File: src/rtl/ctrl_decode_stage_if.sv
// Interface bundling the decode stage's upstream handshake, downstream handshake,
// registered control bundle and performance counters.
interface ctrl_decode_stage_if #(
  parameter int OP_W = 8,
  parameter int RA_W = 5
);
  logic            in_valid;
  logic            in_ready;
  logic [OP_W-1:0] op;
  logic [RA_W-1:0] ra;
  logic [RA_W-1:0] rb;
  logic [RA_W-1:0] rd;
  logic            flush;
  logic            out_ready;
  logic            out_valid;
  logic [RA_W-1:0] out_rd;
  logic [1:0]      alu_src;
  logic [3:0]      alu_op;
  logic            alu_op2;
  logic [1:0]      branch_flag;
  logic            jump_flag;
  logic            mem_sign_extend;
  logic            pc_src;
  logic [3:0]      mem_read;
  logic [3:0]      mem_write;
  logic            rb_select;
  logic [1:0]      mem_to_reg;
  logic            reg_write;
  logic [15:0]     stall_cnt;
  logic [15:0]     flush_cnt;

  modport slave (
    input  in_valid, op, ra, rb, rd, flush, out_ready,
    output in_ready, out_valid, out_rd, alu_src, alu_op, alu_op2, branch_flag,
           jump_flag, mem_sign_extend, pc_src, mem_read, mem_write, rb_select,
           mem_to_reg, reg_write, stall_cnt, flush_cnt
  );

  modport master (
    output in_valid, op, ra, rb, rd, flush, out_ready,
    input  in_ready, out_valid, out_rd, alu_src, alu_op, alu_op2, branch_flag,
           jump_flag, mem_sign_extend, pc_src, mem_read, mem_write, rb_select,
           mem_to_reg, reg_write, stall_cnt, flush_cnt
  );
endinterface

File: src/rtl/ctrl_decode_stage.sv
// Registered opcode decode stage: valid/ready pipeline register, load-use bubbles,
// multi-cycle multiply sequencing and flush. Define CTRL_DECODE_PERF_EN for stall/flush counters.
module ctrl_decode_stage #(
  parameter int OP_W       = 8,
  parameter int RA_W       = 5,
  parameter int MUL_CYCLES = 3
) (
  input logic                clk,
  input logic                reset,
  ctrl_decode_stage_if.slave bus
);
  localparam int CNT_W = (MUL_CYCLES > 1) ? $clog2(MUL_CYCLES) : 1;

  typedef struct packed {
    logic [1:0] alu_src;
    logic [3:0] alu_op;
    logic       alu_op2;
    logic [1:0] branch_flag;
    logic       jump_flag;
    logic       mem_sign_extend;
    logic       pc_src;
    logic [3:0] mem_read;
    logic [3:0] mem_write;
    logic       rb_select;
    logic [1:0] mem_to_reg;
    logic       reg_write;
  } ctrl_t;

  typedef enum logic {RUN, MULWAIT} state_t;

  state_t          state_q, state_d;
  logic [CNT_W-1:0] cnt_q, cnt_d;
  ctrl_t           bundle_q, bundle_d, dec;
  logic            valid_q, valid_d;
  logic [RA_W-1:0] rd_q, rd_d;
  logic            load_en, hazard, ready, is_mul, op_hi_set;
  logic [7:0]      op_lo;

  assign op_lo     = bus.op[7:0];
  assign op_hi_set = (bus.op >> 8) != '0;

  always_comb begin
    dec    = '0;
    is_mul = 1'b0;
    if (!op_hi_set) begin
      case (op_lo)
        8'h08, 8'h10, 8'h18, 8'h28, 8'h30, 8'h38, 8'h40, 8'h48, 8'h50, 8'h58, 8'h07: begin
          dec.mem_to_reg = 2'b01;
          dec.reg_write  = 1'b1;
        end
        8'h03, 8'h0B, 8'h13, 8'h23, 8'h1B, 8'h2B, 8'h33: begin
          dec.alu_src    = 2'b01;
          dec.mem_to_reg = 2'b01;
          dec.reg_write  = 1'b1;
        end
        8'h19, 8'h11, 8'h09: begin
          dec.alu_src   = 2'b01;
          dec.rb_select = 1'b1;
        end
        8'h31, 8'h29, 8'h21, 8'h51, 8'h49: begin
          dec.alu_src   = 2'b01;
          dec.rb_select = 1'b1;
          dec.reg_write = 1'b1;
        end
        8'h39, 8'h41: dec.rb_select = 1'b1;
        8'h04: begin
          dec.jump_flag  = 1'b1;
          dec.mem_to_reg = 2'b10;
          dec.reg_write  = 1'b1;
          dec.pc_src     = 1'b1;
        end
        default: ;
      endcase
      case (op_lo)
        8'h10, 8'h0B, 8'h39, 8'h41: dec.alu_op = 4'd1;
        8'h18, 8'h07, 8'h13:        dec.alu_op = 4'd2;
        8'h38, 8'h23:               dec.alu_op = 4'd3;
        8'h30, 8'h1B:               dec.alu_op = 4'd4;
        8'h28, 8'h2B:               dec.alu_op = 4'd5;
        8'h48:                      dec.alu_op = 4'd6;
        8'h58:                      dec.alu_op = 4'd7;
        8'h50:                      dec.alu_op = 4'd8;
        8'h40, 8'h33:               dec.alu_op = 4'd9;
        default: ;
      endcase
      case (op_lo)
        8'h19: dec.mem_write = 4'b1111;
        8'h11: dec.mem_write = 4'b0011;
        8'h09: dec.mem_write = 4'b0001;
        8'h31: dec.mem_read  = 4'b1111;
        8'h29: dec.mem_read  = 4'b0011;
        8'h21: dec.mem_read  = 4'b0001;
        8'h51: begin dec.mem_read = 4'b0011; dec.mem_sign_extend = 1'b1; end
        8'h49: begin dec.mem_read = 4'b0001; dec.mem_sign_extend = 1'b1; end
        8'h39: dec.branch_flag = 2'b01;
        8'h41: dec.branch_flag = 2'b10;
        8'h07: dec.alu_op2 = 1'b1;
        default: ;
      endcase
      is_mul = (op_lo == 8'h18) || (op_lo == 8'h07) || (op_lo == 8'h13);
    end
  end

  // The hazard compare ignores rb_select on purpose: a false bubble is cheaper than a decode dependency.
  assign load_en = bus.out_ready | ~valid_q;
  assign hazard  = valid_q && (bundle_q.mem_read != '0) && (rd_q != '0) &&
                   ((rd_q == bus.ra) || (rd_q == bus.rb));
  assign ready   = load_en && (state_q == RUN) && !hazard && !bus.flush;

  always_comb begin
    state_d  = state_q;
    cnt_d    = cnt_q;
    bundle_d = bundle_q;
    valid_d  = valid_q;
    rd_d     = rd_q;
    if (bus.flush) begin
      state_d  = RUN;
      cnt_d    = '0;
      bundle_d = '0;
      valid_d  = 1'b0;
      rd_d     = '0;
    end else if (state_q == MULWAIT) begin
      if (cnt_q <= CNT_W'(1)) begin
        state_d = RUN;
        cnt_d   = '0;
        valid_d = 1'b1;
      end else begin
        cnt_d = cnt_q - 1'b1;
      end
    end else if (load_en) begin
      if (hazard) begin
        bundle_d = '0;
        valid_d  = 1'b1;
        rd_d     = '0;
      end else if (bus.in_valid) begin
        bundle_d = dec;
        rd_d     = bus.rd;
        valid_d  = 1'b1;
        if (is_mul && (MUL_CYCLES > 1)) begin
          state_d = MULWAIT;
          cnt_d   = CNT_W'(MUL_CYCLES - 1);
          valid_d = 1'b0;
        end
      end else begin
        bundle_d = '0;
        valid_d  = 1'b0;
        rd_d     = '0;
      end
    end
  end

  always_ff @(posedge clk) begin
    if (reset) begin
      state_q  <= RUN;
      cnt_q    <= '0;
      bundle_q <= '0;
      valid_q  <= 1'b0;
      rd_q     <= '0;
    end else begin
      state_q  <= state_d;
      cnt_q    <= cnt_d;
      bundle_q <= bundle_d;
      valid_q  <= valid_d;
      rd_q     <= rd_d;
    end
  end

  assign bus.in_ready        = ready;
  assign bus.out_valid       = valid_q;
  assign bus.out_rd          = rd_q;
  assign bus.alu_src         = bundle_q.alu_src;
  assign bus.alu_op          = bundle_q.alu_op;
  assign bus.alu_op2         = bundle_q.alu_op2;
  assign bus.branch_flag     = bundle_q.branch_flag;
  assign bus.jump_flag       = bundle_q.jump_flag;
  assign bus.mem_sign_extend = bundle_q.mem_sign_extend;
  assign bus.pc_src          = bundle_q.pc_src;
  assign bus.mem_read        = bundle_q.mem_read;
  assign bus.mem_write       = bundle_q.mem_write;
  assign bus.rb_select       = bundle_q.rb_select;
  assign bus.mem_to_reg      = bundle_q.mem_to_reg;
  assign bus.reg_write       = bundle_q.reg_write;

`ifdef CTRL_DECODE_PERF_EN
  logic [15:0] stall_q, flush_q;

  always_ff @(posedge clk) begin
    if (reset) begin
      stall_q <= '0;
      flush_q <= '0;
    end else begin
      if (bus.in_valid && !ready && !bus.flush && (stall_q != 16'hFFFF))
        stall_q <= stall_q + 16'd1;
      if (bus.flush && (flush_q != 16'hFFFF))
        flush_q <= flush_q + 16'd1;
    end
  end

  assign bus.stall_cnt = stall_q;
  assign bus.flush_cnt = flush_q;
`else
  assign bus.stall_cnt = '0;
  assign bus.flush_cnt = '0;
`endif
endmodule

File: src/flat_wrapper.sv
// flat-port wrapper written by rule: the top's interface ports become plain ports
module ctrl_decode_stage_flat 
#(
  parameter int OP_W       = 8,
  parameter int RA_W       = 5,
  parameter int MUL_CYCLES = 3
)
  (clk, reset, bus_in_valid, bus_op, bus_ra, bus_rb, bus_rd, bus_flush, bus_out_ready, bus_in_ready, bus_out_valid, bus_out_rd, bus_alu_src, bus_alu_op, bus_alu_op2, bus_branch_flag, bus_jump_flag, bus_mem_sign_extend, bus_pc_src, bus_mem_read, bus_mem_write, bus_rb_select, bus_mem_to_reg, bus_reg_write, bus_stall_cnt, bus_flush_cnt);
  ctrl_decode_stage_if #(.OP_W(OP_W), .RA_W(RA_W)) bus_i ();
  input logic clk;
  input logic reset;
  input wire logic [$bits(bus_i.in_valid)-1:0] bus_in_valid;
  input wire logic [$bits(bus_i.op)-1:0] bus_op;
  input wire logic [$bits(bus_i.ra)-1:0] bus_ra;
  input wire logic [$bits(bus_i.rb)-1:0] bus_rb;
  input wire logic [$bits(bus_i.rd)-1:0] bus_rd;
  input wire logic [$bits(bus_i.flush)-1:0] bus_flush;
  input wire logic [$bits(bus_i.out_ready)-1:0] bus_out_ready;
  output wire logic [$bits(bus_i.in_ready)-1:0] bus_in_ready;
  output wire logic [$bits(bus_i.out_valid)-1:0] bus_out_valid;
  output wire logic [$bits(bus_i.out_rd)-1:0] bus_out_rd;
  output wire logic [$bits(bus_i.alu_src)-1:0] bus_alu_src;
  output wire logic [$bits(bus_i.alu_op)-1:0] bus_alu_op;
  output wire logic [$bits(bus_i.alu_op2)-1:0] bus_alu_op2;
  output wire logic [$bits(bus_i.branch_flag)-1:0] bus_branch_flag;
  output wire logic [$bits(bus_i.jump_flag)-1:0] bus_jump_flag;
  output wire logic [$bits(bus_i.mem_sign_extend)-1:0] bus_mem_sign_extend;
  output wire logic [$bits(bus_i.pc_src)-1:0] bus_pc_src;
  output wire logic [$bits(bus_i.mem_read)-1:0] bus_mem_read;
  output wire logic [$bits(bus_i.mem_write)-1:0] bus_mem_write;
  output wire logic [$bits(bus_i.rb_select)-1:0] bus_rb_select;
  output wire logic [$bits(bus_i.mem_to_reg)-1:0] bus_mem_to_reg;
  output wire logic [$bits(bus_i.reg_write)-1:0] bus_reg_write;
  output wire logic [$bits(bus_i.stall_cnt)-1:0] bus_stall_cnt;
  output wire logic [$bits(bus_i.flush_cnt)-1:0] bus_flush_cnt;
  assign bus_i.in_valid = bus_in_valid;
  assign bus_i.op = bus_op;
  assign bus_i.ra = bus_ra;
  assign bus_i.rb = bus_rb;
  assign bus_i.rd = bus_rd;
  assign bus_i.flush = bus_flush;
  assign bus_i.out_ready = bus_out_ready;
  assign bus_in_ready = bus_i.in_ready;
  assign bus_out_valid = bus_i.out_valid;
  assign bus_out_rd = bus_i.out_rd;
  assign bus_alu_src = bus_i.alu_src;
  assign bus_alu_op = bus_i.alu_op;
  assign bus_alu_op2 = bus_i.alu_op2;
  assign bus_branch_flag = bus_i.branch_flag;
  assign bus_jump_flag = bus_i.jump_flag;
  assign bus_mem_sign_extend = bus_i.mem_sign_extend;
  assign bus_pc_src = bus_i.pc_src;
  assign bus_mem_read = bus_i.mem_read;
  assign bus_mem_write = bus_i.mem_write;
  assign bus_rb_select = bus_i.rb_select;
  assign bus_mem_to_reg = bus_i.mem_to_reg;
  assign bus_reg_write = bus_i.reg_write;
  assign bus_stall_cnt = bus_i.stall_cnt;
  assign bus_flush_cnt = bus_i.flush_cnt;
  ctrl_decode_stage #(.OP_W(OP_W), .RA_W(RA_W), .MUL_CYCLES(MUL_CYCLES)) u_core (.clk(clk), .reset(reset), .bus(bus_i));
endmodule
File: config.mk
export PLATFORM = ihp-sg13g2
export DESIGN_NAME = ctrl_decode_stage_flat
export DESIGN_NICKNAME = d
export VERILOG_FILES = /design/src/rtl/ctrl_decode_stage_if.sv /design/src/rtl/ctrl_decode_stage.sv /design/src/flat_wrapper.sv
export SDC_FILE = /design/constraint.sdc
export NUM_CORES = 1
export LEC_CHECK = 0
export ABC_CLOCK_PERIOD_IN_PS = 2320
export BUFFER_PORTS_ARGS = -buffer_cell sg13g2_buf_4
export CAP_MARGIN = 20
export CORE_UTILIZATION = 54
export DETAILED_ROUTE_END_ITERATION = 6
export PLACE_DENSITY = 0.93
export SLEW_MARGIN = 20
export SYNTH_ARGS = -nofsm -noshare
export SYNTH_HDL_FRONTEND = slang
export SYNTH_SLANG_ARGS = --single-unit
File: constraint.sdc
create_clock -name clk -period 2.32 [get_ports clk]
set_input_delay 0.464 -clock clk [delete_from_list [all_inputs] [get_ports clk]]
set_output_delay 0.464 -clock clk [all_outputs]
set_load 0.1 [all_outputs]
File: ihp-sg13g2_excerpts/config.mk
# Excerpt of ihp-sg13g2/config.mk
# A value set with ?= is a default, which the design's own settings replace.
export DONT_USE_CELLS += \
sg13g2_lgcp_1 \
sg13g2_sighold \
sg13g2_slgcp_1 \
sg13g2_dfrbp_2
export IO_PLACER_V ?= Metal2
export IO_PLACER_H ?= Metal3
export MIN_ROUTING_LAYER    ?= Metal2
export MAX_ROUTING_LAYER    ?= Metal5
File: ihp-sg13g2_excerpts/tech.lef
# Excerpt of ihp-sg13g2/lef/sg13g2_tech.lef
LAYER Metal1
  TYPE ROUTING ;
  DIRECTION HORIZONTAL ;
  PITCH 0.42 ;
  WIDTH 0.16 ;
END Metal1
LAYER Metal2
  TYPE ROUTING ;
  DIRECTION VERTICAL ;
  PITCH 0.48 ;
  WIDTH 0.20 ;
END Metal2
LAYER Metal3
  TYPE ROUTING ;
  DIRECTION HORIZONTAL ;
  PITCH 0.42 ;
  WIDTH 0.20 ;
END Metal3
LAYER Metal4
  TYPE ROUTING ;
  DIRECTION VERTICAL ;
  PITCH 0.48 ;
  WIDTH 0.20 ;
END Metal4
LAYER Metal5
  TYPE ROUTING ;
  DIRECTION HORIZONTAL ;
  PITCH 0.42 ;
  WIDTH 0.20 ;
END Metal5
# Excerpt of ihp-sg13g2/lef/sg13g2_stdcell.lef
SITE CoreSite
  CLASS CORE ;
  SIZE 0.48 BY 3.78 ;
END CoreSite
File: ihp-sg13g2_excerpts/setRC.tcl
# Excerpt of ihp-sg13g2/setRC.tcl
# Resistance in kohm and capacitance in pF, per um of wire. Final timing uses extracted values instead.
set_layer_rc -layer Metal2 -resistance 2.53519E-03 -capacitance 1.69121E-04
set_layer_rc -layer Metal3 -resistance 1.54329E-03 -capacitance 1.82832E-04
set_layer_rc -layer Metal4 -resistance 6.31424E-04 -capacitance 1.66454E-04
set_layer_rc -layer Metal5 -resistance 6.84051E-04 -capacitance 8.57431E-05
set_wire_rc -signal -resistance 2.07259E-03 -capacitance 1.73072E-04
set_wire_rc -clock -resistance 2.48603E-03 -capacitance 1.44812E-04
File: ihp-sg13g2_excerpts/cells.lib
/* An excerpt, not the whole library; the values are those that the flow read. It holds, for a
   selection of cell families, the type with the most total area after synthesis of run 1. It also
   covers part of the worst setup path after layout of run 1. Some of that path's arcs have their
   delay table, with only the index points near the path's slews and loads. Where several tables fit
   an arc's edges, the slowest sets its delay; tables that set no delay on this path are left out.
   The other tables are samples, cut to their first index points. Everything else is left out. */
/* ihp-sg13g2/lib/sg13g2_stdcell_typ_1p20V_25C.lib */
library (sg13g2_stdcell_typ_1p20V_25C) {
  delay_model : table_lookup;
  capacitive_load_unit (1,pf);
  leakage_power_unit : "1pW";
  time_unit : "1ns";
  voltage_unit : "1V";
  nom_temperature : 25;
  nom_voltage : 1.2;
  operating_conditions (sg13g2_stdcell_typ_1p20V_25C) {
    process : 1;
    temperature : 25;
    voltage : 1.2;
  }
  lu_table_template (TIMING_DELAY_7x7ds1) {
    variable_1 : input_net_transition;
    variable_2 : total_output_net_capacitance;
  }
  power_lut_template (passive_POWER_7x1ds1) {
    variable_1 : input_transition_time;
  }
  cell (sg13g2_a22oi_1) {
    area : 10.8486;
    pin (Y) {
      direction : "output";
      function : "!((A1*A2)+(B1*B2))";
      timing () {
        related_pin : "A1";
        timing_sense : negative_unate;
        timing_type : combinational;
        when : "(A2 * B1)";
        cell_fall (TIMING_DELAY_7x7ds1) {
          index_1 ("0.0966, 0.174");
          index_2 ("0.001, 0.0234");
          values ( \
            "0.0760862, 0.181709", \
            "0.0964667, 0.219119" \
          );
        }
      }
    }
    pin (A1) {
      direction : "input";
      capacitance : 0.00310361;
    }
    pin (A2) {
      direction : "input";
      capacitance : 0.00309569;
    }
    pin (B1) {
      direction : "input";
      capacitance : 0.00303787;
    }
    pin (B2) {
      direction : "input";
      capacitance : 0.00301539;
    }
  }
  cell (sg13g2_buf_1) {
    area : 7.2576;
    cell_leakage_power : 110.317;
    pin (X) {
      direction : "output";
      function : "A";
    }
    pin (A) {
      direction : "input";
      capacitance : 0.00226339;
    }
  }
  cell (sg13g2_buf_4) {
    area : 14.5152;
    pin (X) {
      direction : "output";
      function : "A";
      timing () {
        related_pin : "A";
        timing_sense : positive_unate;
        timing_type : combinational;
        cell_fall (TIMING_DELAY_7x7ds1) {
          index_1 ("0.0186, 0.0966");
          index_2 ("0.001, 0.0936, 0.156");
          values ( \
            "0.0624446, 0.126646, 0.162059", \
            "0.0998451, 0.165055, 0.200625" \
          );
        }
      }
    }
    pin (A) {
      direction : "input";
      capacitance : 0.00370215;
    }
  }
  cell (sg13g2_dfrbpq_1) {
    area : 48.9888;
    cell_leakage_power : 510.516;
    pin (Q) {
      direction : "output";
      function : "IQ";
    }
    pin (CLK) {
      direction : "input";
      capacitance : 0.00276968;
      internal_power () {
        rise_power (passive_POWER_7x1ds1) {
          index_1 ("0.0186, 0.0966");
          values ( \
            "0.0110468, 0.0106605" \
          );
        }
      }
    }
    pin (D) {
      direction : "input";
      capacitance : 0.00141962;
    }
    pin (RESET_B) {
      direction : "input";
      capacitance : 0.00508666;
    }
    ff (IQ,IQN) {
      clear : "RESET_B'";
      clocked_on : "CLK";
      next_state : "D";
    }
  }
  cell (sg13g2_nor3_1) {
    area : 9.072;
    pin (Y) {
      direction : "output";
      function : "!(A+B+C)";
      timing () {
        related_pin : "A";
        timing_sense : negative_unate;
        timing_type : combinational;
        cell_rise (TIMING_DELAY_7x7ds1) {
          index_1 ("0.0186, 0.0966");
          index_2 ("0.001, 0.0234");
          values ( \
            "0.0767666, 0.275602", \
            "0.10234, 0.302984" \
          );
        }
      }
    }
    pin (A) {
      direction : "input";
      capacitance : 0.00301098;
    }
    pin (B) {
      direction : "input";
      capacitance : 0.00302226;
    }
    pin (C) {
      direction : "input";
      capacitance : 0.00289876;
    }
  }
  cell (sg13g2_nor3_2) {
    area : 16.3296;
    pin (Y) {
      direction : "output";
      function : "!(A+B+C)";
      timing () {
        related_pin : "B";
        timing_sense : negative_unate;
        timing_type : combinational;
        cell_fall (TIMING_DELAY_7x7ds1) {
          index_1 ("0.0966, 0.174, 0.3294, 0.6408");
          index_2 ("0.001, 0.0468");
          values ( \
            "0.0530125, 0.125909", \
            "0.0680966, 0.161696", \
            "0.0881933, 0.215769", \
            "0.114491, 0.29494" \
          );
        }
      }
    }
    pin (A) {
      direction : "input";
      capacitance : 0.00575969;
    }
    pin (B) {
      direction : "input";
      capacitance : 0.0057518;
    }
    pin (C) {
      direction : "input";
      capacitance : 0.00557185;
    }
  }
  cell (sg13g2_o21ai_1) {
    area : 9.072;
    cell_leakage_power : 126.64;
    pin (Y) {
      direction : "output";
      function : "!((A1+A2)*B1)";
    }
    pin (A1) {
      direction : "input";
      capacitance : 0.00337155;
    }
    pin (A2) {
      direction : "input";
      capacitance : 0.0033406;
    }
    pin (B1) {
      direction : "input";
      capacitance : 0.00320963;
    }
  }
  cell (sg13g2_xor2_1) {
    area : 14.5152;
    pin (X) {
      direction : "output";
      function : "(A^B)";
      timing () {
        related_pin : "B";
        timing_sense : positive_unate;
        timing_type : combinational;
        when : "!A";
        cell_fall (TIMING_DELAY_7x7ds1) {
          index_1 ("0.0186, 0.0966");
          index_2 ("0.001, 0.0234");
          values ( \
            "0.0809645, 0.141876", \
            "0.112178, 0.174534" \
          );
        }
      }
    }
    pin (A) {
      direction : "input";
      capacitance : 0.00574527;
    }
    pin (B) {
      direction : "input";
      capacitance : 0.00513561;
    }
  }
}
---- Word level (Yosys, flattened, before mapping) ----
Index checks and enable logic that the tools add are counted.
storage, ports and cells
  ROM bits ................................ 0
  memories ................................ 0
  bits in latches ......................... 0
  RAM bits ................................ 0
  flip-flop bits (word level) ............. 33
cells by class
  multipliers ............................. 0
  shift-type cells ........................ 0
  muxes and demuxes ....................... 33
  div/mod/pow operators ................... 0
  reductions and logical operators ........ 33
  equality and inequality tests ........... 33
  add/subtract/negate cells ............... 1
  order comparisons ....................... 1
  bitwise gates (word level) .............. 3
operators by type and width
  kind                                            count
  == test 8 x 6 -> 1 bit (second input constant)  10
  == test 8 x 7 -> 1 bit (second input constant)  7
  == test 8 x 5 -> 1 bit (second input constant)  6
  case mux 4 bit (9 select lines)                 1
  == test 8 x 4 -> 1 bit (second input constant)  3
  two-way mux 24 bit                              1
  case mux 4 bit (3 select lines)                 2
  OR reduction 24 bit                             1
  two-way mux 23 bit                              1
  two-way mux 1 bit                               18
  OR reduction 18 bit                             1
  == test 8 x 3 -> 1 bit (second input constant)  2
  OR reduction 2 bit                              8
  OR reduction 15 bit                             1
  two-way mux 2 bit                               6
  == test 5 bit                                   2
  two-way mux 5 bit                               2
  OR reduction 10 bit                             1
  == test 8 x 2 -> 1 bit (second input constant)  1
  case mux 2 bit (2 select lines)                 2
  logical AND 1 bit                               6
  nonzero test 2 bit                              3
  nonzero test 5 bit                              1
  AND reduction 2 bit                             2
  other kinds (12)                                16

---- Longest topological paths before layout ----
Gate-level depths: netlist of run 1.
  word-level depth ........................ 8
  depth in mapped cells ................... 8
  gate-level depth less buffers ........... 6

---- Worst setup path after synthesis of run 1 ----
Ideal clock, no wire load.
  path kind ............................... register to output
  from .................................... reg u_core.rd_q[0], in the netlist u_core.bus.out_rd[0]
  to ...................................... out bus_in_ready
  cell stages (with the launch flop) ...... 6
  required time ........................... 1.856 ns
  path slack .............................. -0.046 ns
  arrival ................................. 1.902 ns
  cells stage by stage .................... dfrbpq_1 -> xor2_1 -> nor3_1 -> a22oi_1 -> nor2_1 -> nor3_1
between the ends
  longest elaborated chain between the ends .. 6
RTL lines
  what                                                          line                                                text
  start: declaration                                            ctrl_decode_stage.sv:35                             logic [RA_W-1:0] rd_q, rd_d;
  start signal: assignment                                      ctrl_decode_stage.sv:164                            rd_q <= rd_d;
  == test 5 bit / nonzero test 5 bit (equally long branches)    ctrl_decode_stage.sv:107, ctrl_decode_stage.sv:106
  logical OR 1 bit / logical AND 1 bit (equally long branches)  ctrl_decode_stage.sv:107, ctrl_decode_stage.sv:106
  logical AND 1 bit *                                           ctrl_decode_stage.sv:106                            assign hazard = valid_q && (bundle_q.mem_read != '0) && (rd_q != '0) &&
  logical NOT 1 bit *                                           ctrl_decode_stage.sv:108                            assign ready = load_en && (state_q == RUN) && !hazard && !bus.flush;
  logical AND 1 bit * (2 in series)                             ctrl_decode_stage.sv:108
  end: declaration                                              flat_wrapper.sv:19                                  output wire logic [$bits(bus_i.in_ready)-1:0] bus_in_ready;
Every way passes the cells marked *; elsewhere a longest branch is shown, timed or not.

---- Worst setup path in the final report of run 1 ----
  from .................................... in bus_rb[1]
  to ...................................... out bus_in_ready
between the ends
  longest elaborated chain between the ends .. 6
RTL lines
  what                             line                      text
  start: declaration               flat_wrapper.sv:15        input wire logic [$bits(bus_i.rb)-1:0] bus_rb;
  == test 5 bit                    ctrl_decode_stage.sv:107  ((rd_q == bus.ra) || (rd_q == bus.rb));
  logical OR 1 bit                 ctrl_decode_stage.sv:107
  logical AND 1 bit                ctrl_decode_stage.sv:106
  logical NOT 1 bit                ctrl_decode_stage.sv:108
  logical AND 1 bit (2 in series)  ctrl_decode_stage.sv:108
No other way between the ends.

---- Use of the excerpt's cells after synthesis of run 1 ----
cells by type
  cell              count  total area (µm²)
  dfrbpq_1          28     1,371.7
  o21ai_1           35     317.5
  buf_1             41     297.6
  xor2_1            11     159.7
  a22oi_1           11     119.3
  nor3_1            12     108.9
  buf_4             3      43.5
  other types (25)  129    1,179.4
  total             270    3,597.5

---- Cell delays on the worst setup path of the routed design of run 1 ----
Loads are pin plus wire capacitance. Wire resistance can move a delay away from a plain table lookup.
start of the path
  path kind ............................... input to output
  arrival at the input port ............... 0.4640 ns
arc by arc
  cell     pins     edges         input wire delay (ns)  input slew (ns)  fanout  load capacitance (pF)  arc delay (ns)  output arrival (ns)
  buf_4    A to X   fall to fall  0.0001                 0.0001           1       0.0059                 0.0569          0.5210
  xor2_1   B to X   fall to fall  0.0001                 0.0192           1       0.0034                 0.0877          0.6088
  nor3_1   A to Y   fall to rise  0.0000                 0.0517           1       0.0043                 0.1173          0.7261
  a22oi_1  A1 to Y  rise to fall  0.0000                 0.0969           2       0.0100                 0.1187          0.8448
  nor2_1   A to Y   fall to rise  0.0001                 0.0897           5       0.0227                 0.1969          1.0418
  nor3_2   B to Y   rise to fall  0.0003                 0.2020           1       0.0044                 0.0792          1.1213
  buf_4    A to X   fall to fall  0.0000                 0.0513           1       0.1029                 0.1471          1.2684
end of the path
  arrival ................................. 1.2699 ns
  required time ........................... 1.8560 ns
  path slack .............................. 0.5861 ns

==> results of run 1 <==
## power groups by stage
stage	registers (mW)	logic, mW	clock network (mW)
global route	0.658	0.242	0.197
CTS	0.658	0.224	0.179
detailed placement	0.668	0.224	0
floorplan	0.680	0.180	0
finish	0.659	0.229	0.175
global placement	0.667	0.221	0
## metrics by stage
step                total power [mW]  utilization
global route                    1.10        0.709
detailed placement             0.891        0.698
floorplan                      0.861            -
finish                          1.06        0.709
global placement               0.888        0.698
CTS                             1.06        0.709
## cells by family after synthesis
| logic type | after synthesis | synth area share |
|---|---|---|
| other | 2 | 0.00403 |
| AO/OA/AOI/OAI | 61 | 0.162 |
| buffers and inverters | 61 | 0.140 |
| XOR/XNOR | 12 | 0.0484 |
| flip-flops | 28 | 0.381 |
| AND/OR/NAND/NOR | 106 | 0.264 |
## cells in the mapped netlist
library cell / instances
buf_1: 41
o21ai_1: 35
nand2_1: 32
dfrbpq_1: 28
a21oi_1: 12
nor2_1: 12
nor3_1: 12
a22oi_1: 11
xor2_1: 11
inv_1: 10
or2_1: 9
nand2b_1: 8
nor2b_1: 8
buf_2: 4
or4_1: 4
a21o_1: 3
and2_1: 3
buf_4: 3
buf_8: 3
nand3_1: 3
or3_1: 3
nor2_2: 2
nor4_1: 2
or2_2: 2
or3_2: 2
and3_1: 1
and4_1: 1
nand3b_1: 1
nand4_1: 1
tiehi: 1
tielo: 1
xnor2_1: 1
## per-layer routing
| layer | wire (um) | global-route usage |
|---|---|---|
| Metal2 | 4540 | 0.230 |
| Metal3 | 3150 | 0.110 |
| Metal4 | 221 | 0.00246 |
| Metal5 | 6 | 0 |
## final cells by class
class | count | area share
clock buffers | 5 | 0.0159
inverters | 10 | 0.0119
multi-input cells | 179 | 0.376
flip-flops and latches | 28 | 0.300
tie cells | 61 | 0.0970
repair buffers | 68 | 0.199
## how the worst max path moves through the flow
| stage | from | cells after the start | slack (ns) | end |
|---|---|---|---|---|
| CTS | bus_rb[1] | 7 | 0.58 | bus_in_ready |
| global placement | bus_rb[1] | 7 | 0.60 | bus_in_ready |
| floorplan | u_core.bus.out_rd[0]$_SDFFE_PP0P_ | 5 | 0.38 | bus_in_ready |
| global route | bus_ra[1] | 7 | 0.49 | bus_in_ready |
| finish | bus_rb[1] | 7 | 0.59 | bus_in_ready |
| detailed placement | bus_rb[1] | 7 | 0.59 | bus_in_ready |
## critical path: stages
cell and delay, ns:
buf_4 0.06, xor2_1 0.09, nor3_1 0.12, a22oi_1 0.12, nor2_1 0.20, nor3_2 0.08
buf_4 0.15
## layout by cell type (no fill, tap or decap), types with 4 or more instances in the layout
| cell | instances |
|---|---|
| a21oi_1 | 12 |
| a22oi_1 | 11 |
| buf_1 | 11 |
| buf_4 | 62 |
| dfrbpq_1 | 28 |
| inv_1 | 10 |
| nand2_1 | 32 |
| nand2b_1 | 8 |
| nor2_1 | 12 |
| nor2b_1 | 8 |
| nor3_1 | 11 |
| o21ai_1 | 35 |
| or2_1 | 9 |
| or4_1 | 4 |
| tiehi | 28 |
| tielo | 33 |
| xor2_1 | 11 |
==> results.sh, run 1 <==
export IMPL_grt_pass1_vias=1914
export IMPL_timing_hold_ws_ns=0.296
export IMPL_ff2ff_path_depth=7
export IMPL_ys_warn_count=1
export IMPL_finalWirelength_um=7920
export IMPL_largest_reg_flops=5
export IMPL_rsz0062_at_grt="no"
export IMPL_first_iter_violations=160
export IMPL_place_area_um2=4490
export IMPL_cts_buffers=5
export IMPL_share_seq_of_total_power=0.620
export IMPL_endpoint_kind="primary output"
export IMPL_worstSetupPathType="input port to primary output"
export IMPL_intPower_mw=0.787
export IMPL_cp_arrival_ns=1.27
export IMPL_synthCells=270
export IMPL_grtUsageTotal=0.0813
export IMPL_multi_input_area_um2=1720
export IMPL_fillers=333
export IMPL_dp_slack_ns=0.588
export IMPL_p_leak_nw=141
export IMPL_switching_power_mw=0.275
export IMPL_antenna_found_initial=0
export IMPL_taps=0
export IMPL_period_needed_ns=1.73
export IMPL_gp_congestion=0.516
export IMPL_vias_per_cell=5.41
export IMPL_holdPathEnd="u_core.bus.branch_flag[0]$_SDFFE_PP0P_"
export IMPL_start_kind="input port"
export IMPL_swShare=0.259
export IMPL_p_clk_frac=0.164
export IMPL_regArea_um2=1370
export IMPL_worstHoldStart="u_core.bus.branch_flag[0]$_SDFFE_PP0P_"
export IMPL_p_comb_frac=0.215
export IMPL_initial_core_util=0.559
export IMPL_num_rows=21
export IMPL_routedWlPerCell_um=22.6
export IMPL_placed_cells=346
export IMPL_final_antenna_net_count=0
export IMPL_slew_violations=0
export IMPL_drc=0
export IMPL_clock_latency_ns=0.19
export IMPL_yosysTopAreaCellShare=0.381
export IMPL_holdBufCountCts=0
export IMPL_skew_ns=0.00237
export IMPL_clockRootBuffer="buf_4"
export IMPL_path_max_fanout=5
export IMPL_hold_class="flip-flop to flip-flop"
export IMPL_worst_pin_slew_ns=0.368
export IMPL_avgSynthCellArea_um2=13.3
export IMPL_fmax_ghz=0.577
export IMPL_worstPathRequired_ns=1.86
export IMPL_dieArea_um2=13600
export IMPL_clkSinkCount=28
export IMPL_final_layout_size_suffix_gt1_frac=0.197
export IMPL_syn_to_final_growth_pct=26.9
export IMPL_tns_ns=0
export IMPL_fin_crit_sh=0.747
export IMPL_synth_top_area_cell="dfrbpq_1"
export IMPL_cts_tree="done"
export IMPL_die_w_um=117
export IMPL_setup_violations=0
export IMPL_setup_ws_ns=0.586
export IMPL_netlist_area_um2=3600
export IMPL_finalHoldViolations=0
export IMPL_finalInstanceArea_um2=4570
export IMPL_cts_htree_levels=2
export IMPL_slew_headroom=0.853
export IMPL_core_area_um2=6440
export IMPL_r2r_start="u_core.bus.out_rd[0]$_SDFFE_PP0P_"
export IMPL_clk_pin_slew_ns=0.05
export IMPL_max_cap_violations=0
export IMPL_ys_seq_area_frac=0.381
export IMPL_dp_hpwl_um=6690
export IMPL_fin_nets=381
export IMPL_diodes=0
export IMPL_r2r_setup_slack_ns=0.91
export IMPL_power_density_nw_per_um2=233
export IMPL_status="finished, final reports clean"
export IMPL_ys_ff_latch=28
export IMPL_synth_area_top_cells="dfrbpq_1, o21ai_1, buf_1, nand2_1, xor2_1"
export IMPL_dr_pass1_iters=4
export IMPL_reg2reg_to="u_core.bus.alu_src[0]$_SDFFE_PP0P_"
export IMPL_cts_buffer_depth=2
export IMPL_io_pins=91
export IMPL_grt_max_degree=9
export IMPL_holdPathStages=2
export IMPL_grt_pass1_wl_um=12600
export IMPL_portBuffers=57
export IMPL_post_cts_resized=0
export IMPL_ir_drop_v=0.00192
export IMPL_synth_cell_types=32
export IMPL_grt_overflow=0
export IMPL_cts_setup_buffers=0
export IMPL_vias=1900
export IMPL_die_y_um=117
export IMPL_finalNonFillerCells=351
export IMPL_drv_fanout=0
Note: power is estimated with default switching activity, not from simulation.
==> inputs of run 2 (changes only) <==
--- a/config.mk
+++ b/config.mk
@@ -5,12 +5,12 @@
 export SDC_FILE = /design/constraint.sdc
 export NUM_CORES = 1
 export LEC_CHECK = 0
-export ABC_CLOCK_PERIOD_IN_PS = 2320
+export ABC_CLOCK_PERIOD_IN_PS = 1700
 export BUFFER_PORTS_ARGS = -buffer_cell sg13g2_buf_4
 export CAP_MARGIN = 20
-export CORE_UTILIZATION = 54
+export CORE_UTILIZATION = 50
 export DETAILED_ROUTE_END_ITERATION = 6
-export PLACE_DENSITY = 0.93
+export PLACE_DENSITY = 0.87
 export SLEW_MARGIN = 20
 export SYNTH_ARGS = -nofsm -noshare
 export SYNTH_HDL_FRONTEND = slang
==> constraint.sdc (replaced) <==
create_clock -name clk -period 1.7 [get_ports clk]
set_input_delay 0.34 -clock clk [delete_from_list [all_inputs] [get_ports clk]]
set_output_delay 0.34 -clock clk [all_outputs]
set_load 0.1 [all_outputs]
==> results.sh, run 2 (synthesized netlist as in run 1, its figures left out) <==
export IMPL_reg2reg_to="u_core.bus.alu_op[3]$_SDFFE_PP0P_"
export IMPL_diodes=0
export IMPL_num_rows=22
export IMPL_drv_fanout=0
export IMPL_dieArea_um2=14400
export IMPL_fin_crit_sh=0.877
export IMPL_finalWirelength_um=7870
export IMPL_final_antenna_net_count=0
export IMPL_post_cts_resized=0
export IMPL_worstPathRequired_ns=1.36
export IMPL_cts_buffers=5
export IMPL_timing_hold_ws_ns=0.290
export IMPL_worst_pin_slew_ns=0.334
export IMPL_final_layout_size_suffix_gt1_frac=0.206
export IMPL_worstSetupPathType="flip-flop to primary output"
export IMPL_grt_pass1_wl_um=12100
export IMPL_cp_arrival_ns=1.15
export IMPL_multi_input_area_um2=1720
export IMPL_holdPathEnd="u_core.bus.mem_sign_extend$_SDFFE_PP0P_"
export IMPL_period_needed_ns=1.49
export IMPL_cpMaxStageDelayCell="dfrbpq_2"
export IMPL_ff2ff_path_depth=8
export IMPL_first_iter_violations=147
export IMPL_endpoint_kind="primary output"
export IMPL_setup_violations=0
export IMPL_cts_tree="done"
export IMPL_r2r_setup_slack_ns=0.39
export IMPL_portBuffers=57
export IMPL_tns_ns=0
export IMPL_clock_latency_ns=0.20
export IMPL_routedWlPerCell_um=21.9
export IMPL_grt_max_degree=9
export IMPL_finalHoldViolations=0
export IMPL_path_max_fanout=5
export IMPL_taps=0
export IMPL_slew_violations=0
export IMPL_die_y_um=120
export IMPL_vias=1878
export IMPL_start_kind="flip-flop"
export IMPL_core_area_um2=7030
export IMPL_clkSinkCount=28
export IMPL_hold_class="flip-flop to flip-flop"
export IMPL_fillers=382
export IMPL_max_stage_delay_ns=0.23
export IMPL_grt_pass1_vias=1898
export IMPL_rsz0062_at_grt="no"
export IMPL_setup_ws_ns=0.210
export IMPL_syn_to_final_growth_pct=28.7
export IMPL_vias_per_cell=5.23
export IMPL_final_cell_mix="buf_4, o21ai_1, tielo"
export IMPL_skew_ns=0.00738
export IMPL_holdPathStages=2
export IMPL_dp_slack_ns=0.225
export IMPL_clk_pin_slew_ns=0.05
export IMPL_power_density_nw_per_um2=321
export IMPL_antenna_found_initial=0
export IMPL_slew_headroom=0.867
export IMPL_fin_util=0.659
export IMPL_grt_overflow=0
export IMPL_path_cells="xor2_1 > nor3_1 > a22oi_1 > nor2_1 > nor3_2 > buf_4"
export IMPL_regArea_um2=1380
export IMPL_ir_drop_v=0.00116
export IMPL_clockRootBuffer="buf_4"
export IMPL_fin_nets=386
export IMPL_layout_commonest_cell="buf_4"
export IMPL_max_cap_violations=0
export IMPL_holdBufCountCts=0
export IMPL_dp_hpwl_um=6680
export IMPL_largest_reg_flops=5
export IMPL_dr_pass1_iters=4
export IMPL_cts_buffer_depth=2
export IMPL_worstHoldStart="u_core.bus.mem_sign_extend$_SDFFE_PP0P_"
export IMPL_die_w_um=120
export IMPL_totalPowerFinal_mw=1.49
export IMPL_drc=0
export IMPL_io_pins=91
export IMPL_p_leak_nw=174
export IMPL_initial_core_util=0.512
export IMPL_grtUsageTotal=0.0748
export IMPL_cts_htree_levels=2
export IMPL_status="finished, final reports clean"
export IMPL_gp_congestion=0.517
export IMPL_r2r_start="u_core.bus.out_rd[0]$_SDFFE_PP0P_"
export IMPL_cts_setup_buffers=0
export IMPL_fmax_ghz=0.671
==> run 2: cell types whose count changed in the layout (fill, tap and decap cells not counted), sizes merged <==
cell / delta
buf: +8
==> run 2: how the worst max path moves through the flow <==
stage	from	slack, ns	endpoint	cells after the start
floorplan	u_core.bus.mem_read[2]$_SDFFE_PP0P_	0.07	bus_in_ready	5
CTS	u_core.bus.out_rd[0]$_SDFFE_PP0P_	0.19	bus_in_ready	6
global route	u_core.bus.out_rd[0]$_SDFFE_PP0P_	0.10	bus_in_ready	6
global placement	bus_op[6]	0.26	u_core.bus.reg_write$_SDFFE_PP0P_	8
detailed placement	bus_ra[0]	0.22	u_core.bus.alu_op[3]$_SDFFE_PP0P_	9
finish	u_core.bus.out_rd[0]$_SDFFE_PP0P_	0.21	bus_in_ready	6
==> run 2: cell type report <==
cell class / count / share of cell area
multi-input combinational: 179 / 0.371
sequential: 28 / 0.298
timing repair buffer: 73 / 0.204
tie: 61 / 0.0956
clock buffer: 8 / 0.0204
inverter: 10 / 0.0118
==> run 2: metrics by stage <==
step	cells	area (um^2)
floorplan	329	4040
global placement	351	4540
detailed placement	351	4540
CTS	359	4630
global route	359	4630
finish	359	4630
==> run 2: power by group <==
group	internal [mW]	switching [mW]	total [mW]
Sequential	0.895	0.00448	0.899
Clock	0.129	0.144	0.273
Combinational	0.0724	0.241	0.314
==> run 2: layer usage <==
metal	vias to the layer above	track usage	part of all wire	wire [um]
Metal5	-	0	0	0
Metal3	47	0.109	0.41	3240
Metal1	1008	-	-	-
Metal2	823	0.201	0.56	4380
Metal4	0	0	0.032	249
==> run 2: worst max-delay path, delay by kind of cell (launching register included) <==
family / cells / cell delay, ns
and+or+nand+nor: 3 / 0.29
DFF: 1 / 0.23
buffers and inverters: 1 / 0.19
AOI/OAI and AO/OA: 1 / 0.11
xor gates and xnor gates: 1 / 0.14
==> inputs of run 3 (changes only) <==
--- a/config.mk
+++ b/config.mk
@@ -5,12 +5,13 @@
 export SDC_FILE = /design/constraint.sdc
 export NUM_CORES = 1
 export LEC_CHECK = 0
+export ABC_AREA = 1
 export ABC_CLOCK_PERIOD_IN_PS = 1700
 export BUFFER_PORTS_ARGS = -buffer_cell sg13g2_buf_4
 export CAP_MARGIN = 20
-export CORE_UTILIZATION = 50
+export CORE_UTILIZATION = 51
 export DETAILED_ROUTE_END_ITERATION = 6
-export PLACE_DENSITY = 0.87
+export PLACE_DENSITY = 0.88
 export SLEW_MARGIN = 20
 export SYNTH_ARGS = -nofsm -noshare
 export SYNTH_HDL_FRONTEND = slang
==> results.sh, run 3 <==
export IMPL_max_cap_violations=0
export IMPL_synth_comb_area_leader="simple AND/OR/NAND/NOR gates"
export IMPL_die_y_um=121
export IMPL_cts_buffer_depth=2
export IMPL_finalWirelength_um=7480
export IMPL_slew_violations=0
export IMPL_final_cell_mix="buf_4, nand2_1, nor2_1"
export IMPL_first_iter_violations=57
export IMPL_cts_buffers=5
export IMPL_ff2ff_path_depth=10
export IMPL_gp_congestion=0.520
export IMPL_worst_pin_slew_ns=0.245
export IMPL_cp_arrival_ns=1.14
export IMPL_core_area_um2=7110
export IMPL_synth_xor_area_frac=0.0386
export IMPL_layout_commonest_cell="buf_4"
export IMPL_drc=0
export IMPL_rsz0062_at_grt="no"
export IMPL_setup_violations=0
export IMPL_diodes=0
export IMPL_io_pins=91
export IMPL_clockRootBuffer="buf_4"
export IMPL_synth_compound_area_share=0.123
export IMPL_antenna_found_initial=0
export IMPL_ys_warn_count=1
export IMPL_tns_ns=0
export IMPL_routedWlPerCell_um=19.5
export IMPL_drv_fanout=0
export IMPL_num_rows=22
export IMPL_synth_area_top_cells="dfrbpq_1, nand2_1, nor2_1, buf_1, a21oi_2"
export IMPL_initial_core_util=0.529
export IMPL_hold_class="input port to flip-flop"
export IMPL_skew_ns=0.00263
export IMPL_dieArea_um2=14600
export IMPL_portBuffers=57
export IMPL_synth_simple_area_share=0.349
export IMPL_largest_reg_flops=5
export IMPL_finalHoldViolations=0
export IMPL_final_layout_size_suffix_gt1_frac=0.307
export IMPL_post_cts_resized=0
export IMPL_cts_setup_buffers=0
export IMPL_clock_latency_ns=0.19
export IMPL_ys_seq_area_frac=0.365
export IMPL_worstSetupPathType="flip-flop to primary output"
export IMPL_power_density_nw_per_um2=298
export IMPL_final_antenna_net_count=0
export IMPL_worstHoldStart="bus_rd[3]"
export IMPL_grt_overflow=0
export IMPL_taps=0
export IMPL_reg2reg_to="u_core.bus.alu_op[0]$_SDFFE_PP0P_"
export IMPL_fin_nets=414
export IMPL_yosysTopAreaCellShare=0.365
export IMPL_synth_main_ff_cell="dfrbpq_1"
export IMPL_slew_headroom=0.902
export IMPL_dp_hpwl_um=6530
export IMPL_synth_most_common_cell="nand2_1"
export IMPL_syn_to_final_growth_pct=28.1
export IMPL_grt_pass1_vias=1952
export IMPL_clkSinkCount=28
export IMPL_grt_max_degree=9
export IMPL_ir_drop_v=0.00282
export IMPL_synth_cell_types=26
export IMPL_endpoint_kind="primary output"
export IMPL_p_leak_nw=168
export IMPL_r2r_start="u_core.bus.out_rd[3]$_SDFFE_PP0P_"
export IMPL_dr_pass1_iters=4
export IMPL_synthCells=297
export IMPL_vias=1821
export IMPL_fin_util=0.678
export IMPL_die_w_um=121
export IMPL_start_kind="flip-flop"
export IMPL_netlist_area_um2=3760
export IMPL_holdPathEnd="u_core.bus.out_rd[3]$_SDFFE_PP0P_"
export IMPL_synthTopCellsByCount="nand2_1, nor2_1, buf_1, dfrbpq_1, nand2_2"
export IMPL_period_needed_ns=1.48
export IMPL_clk_pin_slew_ns=0.05
export IMPL_synth_top_area_cell="dfrbpq_1"
export IMPL_r2r_setup_slack_ns=0.36
export IMPL_grt_pass1_wl_um=12000
export IMPL_status="finished, final reports clean"
export IMPL_holdBufCountCts=0
export IMPL_vias_per_cell=4.74
export IMPL_avgSynthCellArea_um2=12.7
export IMPL_worstPathRequired_ns=1.36
export IMPL_ys_ff_latch=28
export IMPL_fillers=385
export IMPL_grtUsageTotal=0.0717
export IMPL_cts_htree_levels=2
export IMPL_fin_crit_sh=0.870
export IMPL_fmax_ghz=0.676
export IMPL_synth_area_mux_share=0
export IMPL_cts_tree="done"
export IMPL_holdPathStages=3
export IMPL_path_max_fanout=6
[run 3: worst max-delay path, cell delays in order, from the launching register on]
cell,delay [ns]
dfrbpq_1,0.24
xnor2_1,0.12
nand2_1,0.07
nor2_1,0.08
nand2_2,0.06
nand2_2,0.04
nand2_2,0.09
nand2_2,0.07
nor2_2,0.04
buf_4,0.14
[run 3: cells by family after synthesis]
kind of cell	after synthesis
compound gates	39
buf+inv	63
xor+xnor	10
other cells	2
simple gates	155
flops	28
[run 3: where the power goes]
| part | switching, mW | internal (mW) |
|---|---|---|
| sequential | 0.00454 | 0.894 |
| combinational | 0.236 | 0.0613 |
| clock | 0.129 | 0.109 |
[run 3: through the flow]
| stage | setup WS (ns) | hold slack, ns | area (um^2) | total power [mW] | std cells |
|---|---|---|---|---|---|
| after global routing | 0.102 | 0.291 | 4820 | 1.49 | 384 |
| after floorplan | 0.0533 | 0.296 | 4190 | 1.16 | 356 |
| after CTS | 0.203 | 0.304 | 4820 | 1.44 | 384 |
| after detailed placement | 0.221 | 0.302 | 4740 | 1.20 | 379 |
| after global placement | 0.271 | 0.297 | 4740 | 1.20 | 379 |
| final | 0.221 | 0.313 | 4820 | 1.43 | 384 |
[run 3: how the worst max path moves through the flow]
| stage | start | end | slack (ns) | cells past startpoint |
|---|---|---|---|---|
| after floorplan | u_core.bus.out_rd[3]$_SDFFE_PP0P_ | bus_in_ready | 0.05 | 7 |
| after global placement | bus_rb[2] | u_core.bus.mem_sign_extend$_SDFFE_PP0P_ | 0.27 | 12 |
| after detailed placement | bus_rb[3] | u_core.bus.alu_op[0]$_SDFFE_PP0P_ | 0.22 | 12 |
| after CTS | u_core.bus.out_rd[3]$_SDFFE_PP0P_ | bus_in_ready | 0.20 | 9 |
| after global routing | u_core.bus.out_rd[2]$_SDFFE_PP0P_ | bus_in_ready | 0.10 | 9 |
| final | u_core.bus.out_rd[4]$_SDFFE_PP0P_ | bus_in_ready | 0.22 | 9 |
[run 3: area by class of cell]
type / instances / area, um^2 / area share
Clock buffer: 5 / 72.6 / 0.0151
Inverter: 20 / 109 / 0.0226
Multi-Input combinational cell: 204 / 1930 / 0.400
Sequential cell: 28 / 1370 / 0.285
Tie cell: 61 / 443 / 0.0919
Timing Repair Buffer: 66 / 896 / 0.186
[run 3: layer usage]
metal / vias up / global-route usage / wire length, um
Metal5: - / 0 / 0
Metal4: 0 / 0.00196 / 133
Metal3: 23 / 0.106 / 3130
Metal2: 765 / 0.188 / 4220
Metal1: 1033 / - / -
